==> config.mk <==
export PLATFORM = ihp-sg13g2
export DESIGN_NAME = sideband_event_mon
export DESIGN_NICKNAME = d
export VERILOG_FILES = /design/src/rtl/sideband_pkg.sv /design/src/rtl/sideband_evt_fifo.sv /design/src/rtl/sideband_event_mon.sv
export SDC_FILE = /design/constraint.sdc
export NUM_CORES = 1
export LEC_CHECK = 0
export BUFFER_PORTS_ARGS = -buffer_cell sg13g2_buf_1
export CAP_MARGIN = 20
export CELL_PAD_IN_SITES_DETAIL_PLACEMENT = 1
export CELL_PAD_IN_SITES_GLOBAL_PLACEMENT = 1
export CORE_ASPECT_RATIO = 1.75
export CORE_MARGIN = 24
export CORE_UTILIZATION = 25
export DETAILED_ROUTE_END_ITERATION = 16
export PLACE_DENSITY_LB_ADDON = 0.25
export SYNTH_ARGS = -nofsm -noshare
export SYNTH_HDL_FRONTEND = slang
export SYNTH_HIERARCHICAL = 1
export SYNTH_SLANG_ARGS = --single-unit
==> constraint.sdc <==
create_clock -name clk_i -period 7.2 [get_ports clk_i]
set_clock_uncertainty 0.2 [all_clocks]
set_input_delay 0.36 -clock clk_i [delete_from_list [all_inputs] [get_ports clk_i]]
set_output_delay 0.36 -clock clk_i [all_outputs]
set_load 0.02 [all_outputs]
==> src/rtl/sideband_pkg.sv <==
// Shared types and helpers for the sideband event monitor.
package sideband_pkg;

  // Default geometry used to size the reference event record.
  localparam int SB_CH_N_DEF   = 8;
  localparam int SB_TS_W_DEF   = 32;
  localparam int SB_CHAN_W_DEF = (SB_CH_N_DEF > 1) ? $clog2(SB_CH_N_DEF) : 1;
  localparam int SB_MODE_W     = 2;

  // Per-channel edge mode encoding as seen on mode_i.
  typedef enum logic [SB_MODE_W-1:0] {
    SB_OFF  = 2'b00,
    SB_RISE = 2'b01,
    SB_FALL = 2'b10,
    SB_BOTH = 2'b11
  } sb_edge_mode_e;

  // One queued event: channel, direction (1 = rising) and detection timestamp.
  typedef struct packed {
    logic [SB_CHAN_W_DEF-1:0] chan;
    logic                     is_rise;
    logic [SB_TS_W_DEF-1:0]   ts;
  } sb_evt_t;

  // True when a raw edge is enabled by the channel's mode.
  function automatic logic sb_edge_qual(input sb_edge_mode_e mode,
                                        input logic          rise,
                                        input logic          fall);
    return (rise && (mode == SB_RISE || mode == SB_BOTH)) ||
           (fall && (mode == SB_FALL || mode == SB_BOTH));
  endfunction

endpackage

==> src/rtl/sideband_evt_fifo.sv <==
// First-word fall-through event FIFO with registered storage.
// Push and pop in the same cycle are accepted even when full.
module sideband_evt_fifo
  import sideband_pkg::*;
#(
  parameter int  DEPTH  = 8,
  parameter type item_t = sb_evt_t
) (
  input  logic  clk_i,
  input  logic  rst_ni,
  input  logic  push_i,
  input  item_t push_data_i,
  input  logic  pop_i,
  output item_t pop_data_o,
  output logic  full_o,
  output logic  empty_o
);

  localparam int            AW      = $clog2(DEPTH);
  localparam logic [AW:0]   PTR_ONE = {{AW{1'b0}}, 1'b1};

  item_t       mem [DEPTH];
  logic [AW:0] wr_ptr_q, rd_ptr_q;
  logic        do_push, do_pop;

  assign empty_o = (wr_ptr_q == rd_ptr_q);
  assign full_o  = (wr_ptr_q[AW] != rd_ptr_q[AW]) &&
                   (wr_ptr_q[AW-1:0] == rd_ptr_q[AW-1:0]);
  assign do_pop  = pop_i & ~empty_o;
  assign do_push = push_i & (~full_o | do_pop);

  // Head of queue is presented directly; forced to zero while empty.
  assign pop_data_o = empty_o ? '0 : mem[rd_ptr_q[AW-1:0]];

  // Read/write pointers with wrap bit to tell full from empty.
  always_ff @(posedge clk_i or negedge rst_ni) begin
    if (!rst_ni) begin
      wr_ptr_q <= '0;
      rd_ptr_q <= '0;
    end else begin
      if (do_push) wr_ptr_q <= wr_ptr_q + PTR_ONE;
      if (do_pop)  rd_ptr_q <= rd_ptr_q + PTR_ONE;
    end
  end

  // Payload storage.
  // NOTE: the storage array has no reset; empty/full come from the pointers
  // only and the output mux hides stale contents, so clearing it buys nothing.
  always_ff @(posedge clk_i) begin
    if (do_push) mem[wr_ptr_q[AW-1:0]] <= push_data_i;
  end

endmodule

==> src/rtl/sideband_event_mon.sv <==
// Multi-channel sideband event monitor: synchronises raw lines, detects
// mode-qualified edges, counts/flags them and queues timestamped events.
module sideband_event_mon
  import sideband_pkg::*;
#(
  parameter  int CH_N        = 8,
  parameter  int SYNC_STAGES = 2,
  parameter  int CNT_W       = 16,
  parameter  int TS_W        = 32,
  parameter  int FIFO_DEPTH  = 8,
  localparam int CHAN_W      = (CH_N > 1) ? $clog2(CH_N) : 1
) (
  input  logic                  clk_i,
  input  logic                  rst_ni,
  input  logic [CH_N-1:0]       sb_i,
  input  logic [2*CH_N-1:0]     mode_i,
  input  logic [CH_N-1:0]       cnt_clr_i,
  input  logic [CH_N-1:0]       sticky_clr_i,
  input  logic                  ovf_clr_i,
  output logic [CH_N-1:0]       sb_sync_o,
  output logic [CH_N-1:0]       sticky_o,
  output logic [CH_N*CNT_W-1:0] cnt_o,
  output logic                  ovf_o,
  output logic                  evt_valid_o,
  input  logic                  evt_ready_i,
  output logic [CHAN_W-1:0]     evt_chan_o,
  output logic                  evt_edge_o,
  output logic [TS_W-1:0]       evt_ts_o
);

  localparam int ARM_CYC = SYNC_STAGES + 1;
  localparam int ARM_W   = $clog2(ARM_CYC + 1);

  typedef struct packed {
    logic [CHAN_W-1:0] chan;
    logic              is_rise;
    logic [TS_W-1:0]   ts;
  } evt_t;

  logic [CH_N-1:0]  sync_q [SYNC_STAGES];
  logic [CH_N-1:0]  sync_lvl, prev_q;
  logic [CH_N-1:0]  rises, falls, qual_edge;
  logic [ARM_W-1:0] arm_cnt_q;
  logic             armed;
  logic [TS_W-1:0]  ts_q;

  logic [CH_N-1:0]  pend_vld_q, pend_rise_q;
  logic [TS_W-1:0]  pend_ts_q [CH_N];
  logic [CNT_W-1:0] cnt_q [CH_N];
  logic [CH_N-1:0]  sticky_q;
  logic             ovf_q, ovf_hit;

  logic [CH_N-1:0]  grant_oh, pushed;
  logic             push_req, push_ok;
  evt_t             push_item, head_item;
  logic             fifo_full, fifo_empty, fifo_pop;

  assign sync_lvl = sync_q[SYNC_STAGES-1];
  assign armed    = (arm_cnt_q == ARM_W'(ARM_CYC));

  // Synchroniser chain for the raw asynchronous lines.
  // NOTE: every clocked block uses non-blocking assignments so all flops
  // sample the pre-edge values, which is what makes the shift chain work.
  always_ff @(posedge clk_i or negedge rst_ni) begin
    if (!rst_ni) begin
      for (int s = 0; s < SYNC_STAGES; s++) sync_q[s] <= '0;
    end else begin
      sync_q[0] <= sb_i;
      for (int s = 1; s < SYNC_STAGES; s++) sync_q[s] <= sync_q[s-1];
    end
  end

  // Previous level, arm window counter and free-running timestamp.
  always_ff @(posedge clk_i or negedge rst_ni) begin
    if (!rst_ni) begin
      prev_q    <= '0;
      arm_cnt_q <= '0;
      ts_q      <= '0;
    end else begin
      prev_q <= sync_lvl;
      if (!armed) arm_cnt_q <= arm_cnt_q + ARM_W'(1);
      ts_q <= ts_q + TS_W'(1);
    end
  end

  // Raw edges qualified by the per-channel mode; masked until armed.
  // NOTE: each combinational output gets a default before any branch so no
  // path leaves it unassigned and no latch is inferred.
  always_comb begin
    rises     = sync_lvl & ~prev_q;
    falls     = ~sync_lvl & prev_q;
    qual_edge = '0;
    for (int c = 0; c < CH_N; c++) begin
      qual_edge[c] = armed &
                     sb_edge_qual(sb_edge_mode_e'(mode_i[2*c +: 2]), rises[c], falls[c]);
    end
  end

  // Fixed-priority arbiter: lowest pending channel index wins the FIFO slot.
  always_comb begin
    grant_oh  = '0;
    push_req  = 1'b0;
    push_item = '0;
    for (int c = CH_N - 1; c >= 0; c--) begin
      if (pend_vld_q[c]) begin
        grant_oh          = '0;
        grant_oh[c]       = 1'b1;
        push_req          = 1'b1;
        push_item.chan    = CHAN_W'(c);
        push_item.is_rise = pend_rise_q[c];
        push_item.ts      = pend_ts_q[c];
      end
    end
  end

  // A pop in the same cycle frees a slot for the winner even at full.
  assign fifo_pop = ~fifo_empty & evt_ready_i;
  assign push_ok  = push_req & (~fifo_full | fifo_pop);
  assign pushed   = push_ok ? grant_oh : '0;
  assign ovf_hit  = |(qual_edge & pend_vld_q & ~pushed);

  // Per-channel pending slot: a held event is never overwritten by a newer one.
  always_ff @(posedge clk_i or negedge rst_ni) begin
    if (!rst_ni) begin
      pend_vld_q  <= '0;
      pend_rise_q <= '0;
      for (int c = 0; c < CH_N; c++) pend_ts_q[c] <= '0;
    end else begin
      for (int c = 0; c < CH_N; c++) begin
        if (qual_edge[c] && (!pend_vld_q[c] || pushed[c])) begin
          pend_vld_q[c]  <= 1'b1;
          pend_rise_q[c] <= rises[c];
          pend_ts_q[c]   <= ts_q;
        end else if (pushed[c]) begin
          pend_vld_q[c] <= 1'b0;
        end
      end
    end
  end

  // Saturating counters (clear wins) and sticky flags (set wins).
  always_ff @(posedge clk_i or negedge rst_ni) begin
    if (!rst_ni) begin
      sticky_q <= '0;
      for (int c = 0; c < CH_N; c++) cnt_q[c] <= '0;
    end else begin
      for (int c = 0; c < CH_N; c++) begin
        if (cnt_clr_i[c])                       cnt_q[c] <= '0;
        else if (qual_edge[c] && cnt_q[c] != '1) cnt_q[c] <= cnt_q[c] + CNT_W'(1);
        if (qual_edge[c])         sticky_q[c] <= 1'b1;
        else if (sticky_clr_i[c]) sticky_q[c] <= 1'b0;
      end
    end
  end

  // Overflow flag: a new drop in the same cycle beats the clear.
  always_ff @(posedge clk_i or negedge rst_ni) begin
    if (!rst_ni)        ovf_q <= 1'b0;
    else if (ovf_hit)   ovf_q <= 1'b1;
    else if (ovf_clr_i) ovf_q <= 1'b0;
  end

  sideband_evt_fifo #(
    .DEPTH  (FIFO_DEPTH),
    .item_t (evt_t)
  ) u_fifo (
    .clk_i       (clk_i),
    .rst_ni      (rst_ni),
    .push_i      (push_ok),
    .push_data_i (push_item),
    .pop_i       (fifo_pop),
    .pop_data_o  (head_item),
    .full_o      (fifo_full),
    .empty_o     (fifo_empty)
  );

  // Flatten counters onto the output bus, channel 0 in the LSBs.
  always_comb begin
    cnt_o = '0;
    for (int c = 0; c < CH_N; c++) cnt_o[c*CNT_W +: CNT_W] = cnt_q[c];
  end

  assign sb_sync_o   = sync_lvl;
  assign sticky_o    = sticky_q;
  assign ovf_o       = ovf_q;
  assign evt_valid_o = ~fifo_empty;
  assign evt_chan_o  = head_item.chan;
  assign evt_edge_o  = head_item.is_rise;
  assign evt_ts_o    = head_item.ts;

endmodule

; After elaboration in Yosys (flattened, before gate mapping)
; Memory sizes are Yosys's and may differ from the RTL's.
; Cells that the tools add are included.
[totals]
ramBits = 288
in_bits = 44
mem_count = 1
reg_bits = 475
wordCells = 297
[classes]
mux = 78
reduce_logical = 99
n_bitwise = 23
n_eq_ne = 36
add_sub_neg = 12
[memory_table]
columns = name, words, word_bits, read_ports, rd_clocked_by_memory_dff, write_ports, line_no
row1 = u_fifo.mem, 8, 36, 1, 0, 1, sideband_evt_fifo.sv:22  ; item_t mem [DEPTH];
[op_table]
columns = op, n
row1 = $mux 36, 9
row2 = $mux 16, 16
row3 = $add 16x1->16 const B, 8
row4 = $ne 16x16->1 const B, 8
row5 = $mux 8, 9
row6 = $reduce_bool 2->1, 25
row7 = $mux 1, 44
row8 = $eq 2x2->1 const B, 17
row9 = $logic_and 1x1->1, 33
row10 = $add 32x1->32 const B, 1
row11 = $and 8x8->8, 4
row12 = $logic_or 1x1->1, 32
row13 = $not 8->8, 3
row14 = $eq 2x1->1 const B, 8
row15 = $and 1x1->1, 12
row16 = $add 4x1->4 const B, 2
row17 = $logic_not 1->1, 8
row18 = $reduce_or 8->1, 1
row19 = $eq 4x4->1, 1
row20 = $eq 3x3->1, 1
row21 = $add 2x1->2 const B, 1
row22 = $not 1->1, 2
row23 = $or 1x1->1, 2
row24 = $ne 1x1->1, 1

; Depth between registers and ports, before layout
; Gate-level depths: netlist (run 1).
[depth]
ltp_word = 14
mapped_depth = 16

; Hierarchy
; The synthesis (run 1) kept the hierarchy.
[by_module_without_submodules]
columns = module, cells_per_inst, instances, area_per_inst_um2
row1 = sideband_event_mon, 2132, 1, 41341.5
row2 = sideband_evt_fifo, 924, 1, 25398.0

; Least setup slack after synthesis (run 1)
; No wires, ideal clock.
[synth_path]
kind = register to register
from = register u_fifo.wr_ptr_q[0]
to = memory u_fifo/mem[0][10] in the netlist's numbering
path_stages_with_launch = 17
path_buffers = 7
setup_slack_ns = 4.938
arrival_time_ns = 1.940
period_less_slack_ns = 2.262
path_cell_list = dfrbpq_1 -> buf_8 -> xnor2_1 -> nand4_1 -> buf_1 -> inv_1 -> buf_2 -> nand2b_1 -> buf_2 -> inv_1 -> buf_1 -> nor2_1 -> nand4_1 -> nand4_1 -> buf_8 -> buf_8 -> mux2_1
[synth_between]
elab_chain_cells = 8
elab_cells_between_ends = 13
[synth_rtl]
columns = item, line_no
row1 = "start, declared", sideband_evt_fifo.sv:23  ; logic [AW:0] wr_ptr_q, rd_ptr_q;
row2 = "start signal, assigned", sideband_evt_fifo.sv:41  ; if (do_push) wr_ptr_q <= wr_ptr_q + PTR_ONE;
row3 = $eq 4x4->1 (*), sideband_evt_fifo.sv:26  ; assign empty_o = (wr_ptr_q == rd_ptr_q);
row4 = named net fifo_empty, sideband_event_mon.sv:56  ; logic fifo_full, fifo_empty, fifo_pop;
row5 = $not 1->1 (*), sideband_event_mon.sv:117  ; assign fifo_pop = ~fifo_empty & evt_ready_i;
row6 = $and 1x1->1 (*), sideband_event_mon.sv:117
row7 = named net fifo_pop, sideband_event_mon.sv:56
row8 = $or 1x1->1 or $and 1x1->1 (tied branches), "sideband_event_mon.sv:118, sideband_evt_fifo.sv:29"
row9 = $and 1x1->1 or $or 1x1->1 (tied branches), "sideband_event_mon.sv:118, sideband_evt_fifo.sv:30"
row10 = $and 1x1->1 (*), sideband_evt_fifo.sv:30  ; assign do_push = push_i & (~full_o | do_pop);
row11 = $mux 1 (*), sideband_evt_fifo.sv:50  ; if (do_push) mem[wr_ptr_q[AW-1:0]] <= push_data_i;
row12 = $mux 1 (not written as such) (*), sideband_evt_fifo.sv:50
row13 = "end, declared", sideband_evt_fifo.sv:22
; The timed path passes the listed nets; every way through them passes the cells marked *.

; Worst setup path after layout (run 1)
[layout_path]
from = register u_fifo.rd_ptr_q[1]
to = output port evt_ts_o[27]
[layout_between]
elab_chain_cells = 2
elab_cells_between_ends = 3
[layout_rtl]
columns = item, line_no
row1 = "start, declared", sideband_evt_fifo.sv:23
row2 = "start signal, assigned", sideband_evt_fifo.sv:42  ; if (do_pop) rd_ptr_q <= rd_ptr_q + PTR_ONE;
row3 = $mem_v2 8x36 or $eq 4x4->1 (tied branches), n/a
row4 = $mux 36 (*), sideband_evt_fifo.sv:33  ; assign pop_data_o = empty_o ? '0 : mem[rd_ptr_q[AW-1:0]];
row5 = "end, declared", sideband_event_mon.sv:28  ; output logic [TS_W-1:0] evt_ts_o
; Mark *: on every way between the ends. The rest lies on a longest branch, timed or not.

==> metrics.txt, run 1 <==
Metal2 wire length 86,090 microns; Top FF cell, synth dfrbpq_1; crit end category output port; filler instances 18,311; Die Y 731.5 microns; DRC viols 0; CTS tree built; Port Buf Inserts 225; clock root buffer buf_16; most numerous cell in the Yosys netlist dfrbpq_1; post-CTS sizing 0; GRT overflow 0; worst slew pin tran 792.2 ps; reg2reg start u_fifo/rd_ptr_q[1]; routed length per instance 40.50 microns; highest metal used Metal4; # rows 180; initial antenna violation count 1; final setup fails 0; Worst EP required 6640 ps; Setup CP Type flop to output port; LEAKAGE 12.11 uW; Clock Latency Late Sink 380 ps; commonest cells in the netlist dfrbpq_1, mux2_1, a21oi_1; core area 0.2655 sq mm; gpl congestion 0.5030; hpwl dp 112,700 microns; Reg2Reg Depth 14; H-tree level count 4; syn avg cell area 21.84 sq um; Metal3 wire length 61,490 microns; Hold Path End prev_q[2]; setup TNS 0 ps; initial DRC count 819; CTS clk-pin slew, worst paths 30 ps; worst hold start sb_sync_o[2]; final period utilization 0.5285; CP startpoint kind flop; Longest Clk Path Bufs 3; gr usage total 0.05972; ANT cells 0; Yosys reg bits 763; max-fanout violation count 1; Initial Utilization 0.2514; wire length on Metal4 1030 microns; CP max FO 8; Warnings, synthesis 4; dominant cell type by area after synthesis dfrbpq_1; Cells after Synth 3,056; io pins 226; reg-to-reg slack, setup 3890 ps; top-area cell type share of the netlist area 0.5601; max incr delay on CP 410 ps; Final Hold Viols 0; largest net degree at the start of global routing 17; Slew HR 0.6840; failing checks max-fanout violations; utilization of the core after routing 0.2800; area of the die 0.3208 sq mm; Worst path top cell family by delay buffers and inverters; Fmax 0.2628 GHz; worst hold margin 39.95 ps; r2r endpoint u_fifo/mem[2][8]; Area Overhead vs Synth 11.40%; worst-path cell chain buf_1 > buf_1 > buf_1 > buf_1 > buf_1 > mux4_1 > nor2b_1 > a21oi_1 > nor2_1 > buf_1; Period minus WS final 3805 ps; share of post-route cells with drive strength above 1 0.03679; fin nets 3,714; Pre-antenna DRT Iters 4; Cell Pwr Density 189.6 mW/mm^2; WP data arrival 3250 ps; Detail Route Antenna Nets 0; clock sinks 763; Distinct cells, synth 36; TritonCTS buffer count 113; Worst Path Buf+Inv 6; sequential fraction of the synthesis area 0.5601; status complete, but fails checks; Post-Route WL 148,600 microns; Die Span X 438.6 microns; fin. max-slew vios 0; Cell Area, Synth 0.06674 sq mm; HP Class flop to flop; maximum vdd drop 0.002748 V; largest cells by area after synthesis dfrbpq_1, mux2_1, mux4_1; Via density 6.402; vias in the first global route 26,279; first-pass GRT wire length 217,200 microns; unrepaired setup endpoints after global routing false; Top cell by count, worst path buf_1; n_taps 0; Max-cap violations 0; Slowest cell on crit path buf_1; vias post-DR 23,489; Hold Crit Depth 0
==> cell families (layout without fill, tap and decap cells) <==
logic type | Yosys count | count (layout) | share of synthesized area
AO/OA/AOI/OAI | 458 | 458 | 0.06707
XOR/XNOR | 78 | 78 | 0.01696
buffers and inverters | 445 | 771 | 0.06826
flip-flops | 763 | 763 | 0.5601
multiplexers | 626 | 626 | 0.1917
other | 1 | 288 | 0.0001087
AND/OR/NAND/NOR | 685 | 685 | 0.09580
==> stage by stage <==
step                      std cells  power, uW  setup slack (ps)  cell area (sq um)
after global placement         3521      10630              3677              68620
after CTS                      3668      14310              3191              74330
after global routing           3669      14770              3029              74350
after floorplan                3343       9774              4938              68820
final                          3669      14100              3395              74350
after detailed placement       3521      10650              3651              68620
==> layout make-up <==
type,instances,area [sq um],share of cell area
sequential,763,37380,0.5027
multi-input combinational,1847,24800,0.3335
clock buffer,114,5171,0.06955
timing repair buffer,566,4416,0.05940
tie,288,2090,0.02811
inverter,91,495.3,0.006662
==> sequential cells by signal, indices dropped and copies added (netlist names) <==
name             flops
u_fifo/rd_ptr_q      4
ovf_o                1
pend_vld_q           8
pend_rise_q          8
ts_q                32
pend_ts_q          256
u_fifo/wr_ptr_q      4
arm_cnt_q            2
sync_q               8
u_fifo/mem         288
prev_q               8
sb_sync_o            8
sticky_o             8
cnt_o              128
==> how the worst max path moves through the flow <==
stage	start	to	depth (start not counted)	slack (ps)
2_1_floorplan	u_fifo/wr_ptr_q[0]	u_fifo/mem[0][10]	16	4940
3_3_place_gp	u_fifo/rd_ptr_q[1]	evt_ts_o[26]	10	3680
3_5_place_dp	u_fifo/rd_ptr_q[1]	evt_ts_o[17]	9	3650
4_1_cts	u_fifo/rd_ptr_q[1]	evt_ts_o[17]	9	3190
5_1_grt	u_fifo/rd_ptr_q[1]	evt_ts_o[17]	9	3030
6_report	u_fifo/rd_ptr_q[1]	evt_ts_o[27]	10	3390
==> routing by layer <==
layer   global-route usage  up-vias
Metal1                   -    12333
Metal2              0.1547    11047
Metal3             0.08996      109
Metal4                   0        0
Metal5                   0        -
==> layout by cell type, fill, tap and decap left out, types with 5 or more instances in the layout <==
master / synthesis / final
nor4_2: 5 / 5
buf_1: 180 / 532
nand2b_1: 40 / 40
nand3_1: 56 / 56
or2_1: 7 / 7
xnor2_1: 59 / 59
and3_1: 20 / 20
nand4_1: 52 / 52
o21ai_1: 158 / 158
dfrbpq_1: 763 / 763
buf_16: 8 / 114
nor4_1: 31 / 31
and4_1: 24 / 24
tiehi: 1 / 288
xor2_1: 19 / 19
nor3_1: 51 / 51
mux4_1: 72 / 72
and2_1: 25 / 25
nand3b_1: 20 / 20
a22oi_1: 37 / 37
a221oi_1: 10 / 10
a21o_1: 48 / 48
dlygate4sd3_1: 0 / 34
or3_1: 14 / 14
nor2b_1: 70 / 70
nor2_1: 152 / 152
nor3_2: 10 / 10
a21oi_1: 200 / 200
inv_1: 91 / 91
nand2_1: 103 / 103
a21oi_2: 5 / 5
mux2_1: 554 / 554
==> report_power, final <==
part	switching (uW)	internal (uW)
sequential	334	6930
clock	1300	2300
combinational	1600	1610
==> repair_timing <==
item / 4_1_cts / 5_1_grt
endpoints found under the hold margin: 43 / 1
setup buffers: 0 / 0
setup endpoints to repair: 0 / 0
hold buffers: 33 / 1
(Power assumes the default switching activity.)
==> run 2: changes to the inputs <==
==> constraint.sdc (replaced) <==
create_clock -name clk_i -period 3.6 [get_ports clk_i]
set_clock_uncertainty 0.2 [all_clocks]
set_input_delay 0.18 -clock clk_i [delete_from_list [all_inputs] [get_ports clk_i]]
set_output_delay 0.18 -clock clk_i [all_outputs]
set_load 0.02 [all_outputs]
==> run 2 against run 1 <==
The flow finishes with violations (negative hold slack, max-fanout violations); sequential share of layout area down 0.39 points; via count up 0.98%; die area unchanged; clock power up 100%; cell area up 0.79%; global-route usage about the same; core utilization up 0.22 points; non-clock buffer count up 49; critical path depth up 1; first-iteration DRC count up 2.3%; critical path type unchanged.
==> metrics.txt, run 2 (same netlist as run 1, synthesis figures left out) <==
Int Power 21,740 uW (was 10,850 uW); routed length per instance 39.74 microns (was 40.50 microns); gr usage total 0.05955 (was 0.05972); final setup fails 0 (unchanged); highest metal used Metal4 (unchanged); Sw Pwr 6451 uW (was 3240 uW); Metal3 wire length 60,600 microns (was 61,490 microns); Die Y 731.5 microns (unchanged); max-fanout violation count 1 (unchanged); Final Hold Viols 1 (was 0); worst slew pin tran 667.3 ps (was 792.2 ps); area of the die 0.3208 sq mm (unchanged); filler instances 18,276 (was 18,311); H-tree level count 4 (unchanged); Port Buf Inserts 225 (unchanged); Initial Utilization 0.2514 (unchanged); Non-Filler Instances 3,720 (was 3,669); switch share 0.2287 (was 0.2298); first-pass GRT wire length 217,200 microns (about the same); DRC viols 0 (unchanged); wire length on Metal4 1188 microns (was 1030 microns); n_taps 0 (unchanged); Hold Path End sb_sync_o[4] (was prev_q[2]); Via density 6.376 (was 6.402); initial antenna violation count 1 (unchanged); Area Overhead vs Synth 12.28% (was 11.40%); r2r endpoint u_fifo/mem[2][18] (was u_fifo/mem[2][8]); io pins 226 (unchanged); Reg power frac 0.514 (was 0.516); share of post-route cells with drive strength above 1 0.04411 (was 0.03679); reg-to-reg slack, setup 630 ps (was 3890 ps); GRT overflow 0 (unchanged); placed cell count 3,555 (was 3,521); CP max FO 8 (unchanged); Slowest cell on crit path buf_1 (unchanged); Worst EP required 3220 ps (was 6640 ps); most common cell after layout, fill and taps aside dfrbpq_1 (unchanged); final period utilization 0.8611; WP data arrival 2720 ps (was 3250 ps); unrepaired setup endpoints after global routing false (unchanged); status complete, but fails checks (unchanged); core area 0.2655 sq mm (unchanged); setup TNS 0 ps (unchanged); utilization of the core after routing 0.2822 (was 0.2800); LEAKAGE 12.08 uW (was 12.11 uW); Worst Path Buf+Inv 7 (was 6); clock network fraction of total power 0.256 (about the same); Fmax 0.3226 GHz; Reg2Reg Depth 13 (was 14); Max-cap violations 0 (unchanged); max incr delay on CP 300 ps (was 410 ps); worst hold start sync_q[12] (was sb_sync_o[2]); worst-path cell chain buf_1 > buf_2 > buf_1 > buf_1 > buf_1 > buf_2 > mux4_1 > nor2b_1 > a21oi_1 > nor2_1 > buf_1 (was buf_1 > buf_1 > buf_1 > buf_1 > buf_1 > mux4_1 > nor2b_1 > a21oi_1 > nor2_1 > buf_1); Clock Latency Late Sink 370 ps (was 380 ps); clock root buffer buf_16 (unchanged); Period minus WS final 3100 ps; logic gate share of total power 0.229 (was 0.228); Post-Route WL 147,800 microns (was 148,600 microns); cell depth of the worst setup path 11 (was 10); clock sinks 763 (unchanged); CTS clk-pin slew, worst paths 30 ps (about the same); # rows 180 (unchanged); hpwl dp 113,400 microns (was 112,700 microns); HP Class flop to flop (unchanged); most frequent cells in the layout dfrbpq_1, mux2_1, buf_1, tiehi, a21oi_1 (unchanged); Setup CP Type flop to output port (unchanged); crit end category output port (unchanged); CP startpoint kind flop (unchanged); dpl ws 526.8 ps (was 3651 ps); Detail Route Antenna Nets 0 (unchanged); Hold Crit Depth 0 (unchanged); largest net degree at the start of global routing 17 (unchanged); Pre-antenna DRT Iters 5 (was 4); failing checks negative hold slack, max-fanout violations (was max-fanout violations); maximum vdd drop 0.005758 V (was 0.002748 V); worst hold margin -4.835 ps (was 39.95 ps); Die Span X 438.6 microns (unchanged); max FFs per register 288 (unchanged); Longest Clk Path Bufs 3 (unchanged); fin nets 3,763 (was 3,714); gpl congestion 0.5046 (was 0.5030); TritonCTS buffer count 113 (unchanged); Worst path top cell family by delay buffers and inverters (unchanged); reg2reg start u_fifo/wr_ptr_q[0] (was u_fifo/rd_ptr_q[1]); fin. max-slew vios 0 (unchanged); Cell Pwr Density 376.4 mW/mm^2 (was 189.6 mW/mm^2); Metal2 wire length 86,050 microns (was 86,090 microns); vias in the first global route 26,492 (was 26,279); Slew HR 0.7339 (was 0.6840); worst setup margin 500.0 ps (was 3395 ps); initial DRC count 838 (was 819); Top cell by count, worst path buf_1 (unchanged); CTS tree built (unchanged); vias post-DR 23,720 (was 23,489)
run 2: cell count changes in the layout (fill, tap and decap cells not counted):
cell	delta
antennanp	+2
buf_1	+5
buf_2	+25
buf_4	+3
buf_8	+1
dlygate4sd3_1	+15
run 2: metrics by stage:
step,area [sq um],total power [uW]
2_1_floorplan,68820,19550
3_3_place_gp,68950,21260
4_1_cts,74920,28640
3_5_place_dp,68950,21300
5_1_grt,74930,29550
6_report,74940,28210
run 2: metal layers:
layer | vias up | GRT usage
Metal5 | - | 0
Metal4 | 0 | 0.0001027
Metal3 | 157 | 0.08889
Metal2 | 11122 | 0.1552
Metal1 | 12441 | -
run 2: repair_timing:
item                                   CTS  global route
setup endpoints to repair                0             4
endpoints found under the hold margin   98             0
gates resized for setup                  0             3
hold buffers                            49             0
setup buffers                            0             0
run 2: layout make-up:
class	count	area [sq um]	area share
inverter	91	495.3	0.006610
multi-input combinational	1847	24800	0.3309
antenna	2	10.89	0.0001453
clock buffer	114	5171	0.06901
timing repair buffer	615	4991	0.06661
sequential	763	37380	0.4988
tie	288	2090	0.02789
run 2: worst register-to-register path: stages, from the launching register on:
cell and delay [ps]:
dfrbpq_1 240, xnor2_1 210, nand4_1 260, inv_1 220, nand2b_1 130, buf_1 210, inv_1 100, nor2_1 70
nand4_1 230, nand4_1 190, buf_1 160, buf_1 200, buf_1 220, mux2_1 200
run 2: worst max-delay path by stage:
stage | end | startpoint | slack, ps
after floorplan | u_fifo/mem[0][10] | u_fifo/wr_ptr_q[0] | 1340
after global placement | evt_ts_o[30] | u_fifo/rd_ptr_q[2] | 530
after detailed placement | u_fifo/mem[6][18] | u_fifo/wr_ptr_q[1] | 530
after CTS | evt_ts_o[30] | u_fifo/rd_ptr_q[2] | 50
after global routing | evt_ts_o[30] | u_fifo/rd_ptr_q[2] | 70
final | evt_ts_o[30] | u_fifo/rd_ptr_q[2] | 500
run 2: power by group through the flow:
stage | Clock [uW] | Combinational, uW | Sequential, uW
floorplan | 0 | 5220 | 14300
global route | 7670 | 7220 | 14700
CTS | 7370 | 6720 | 14500
finish | 7230 | 6470 | 14500
global placement | 0 | 6640 | 14600
detailed placement | 0 | 6660 | 14600
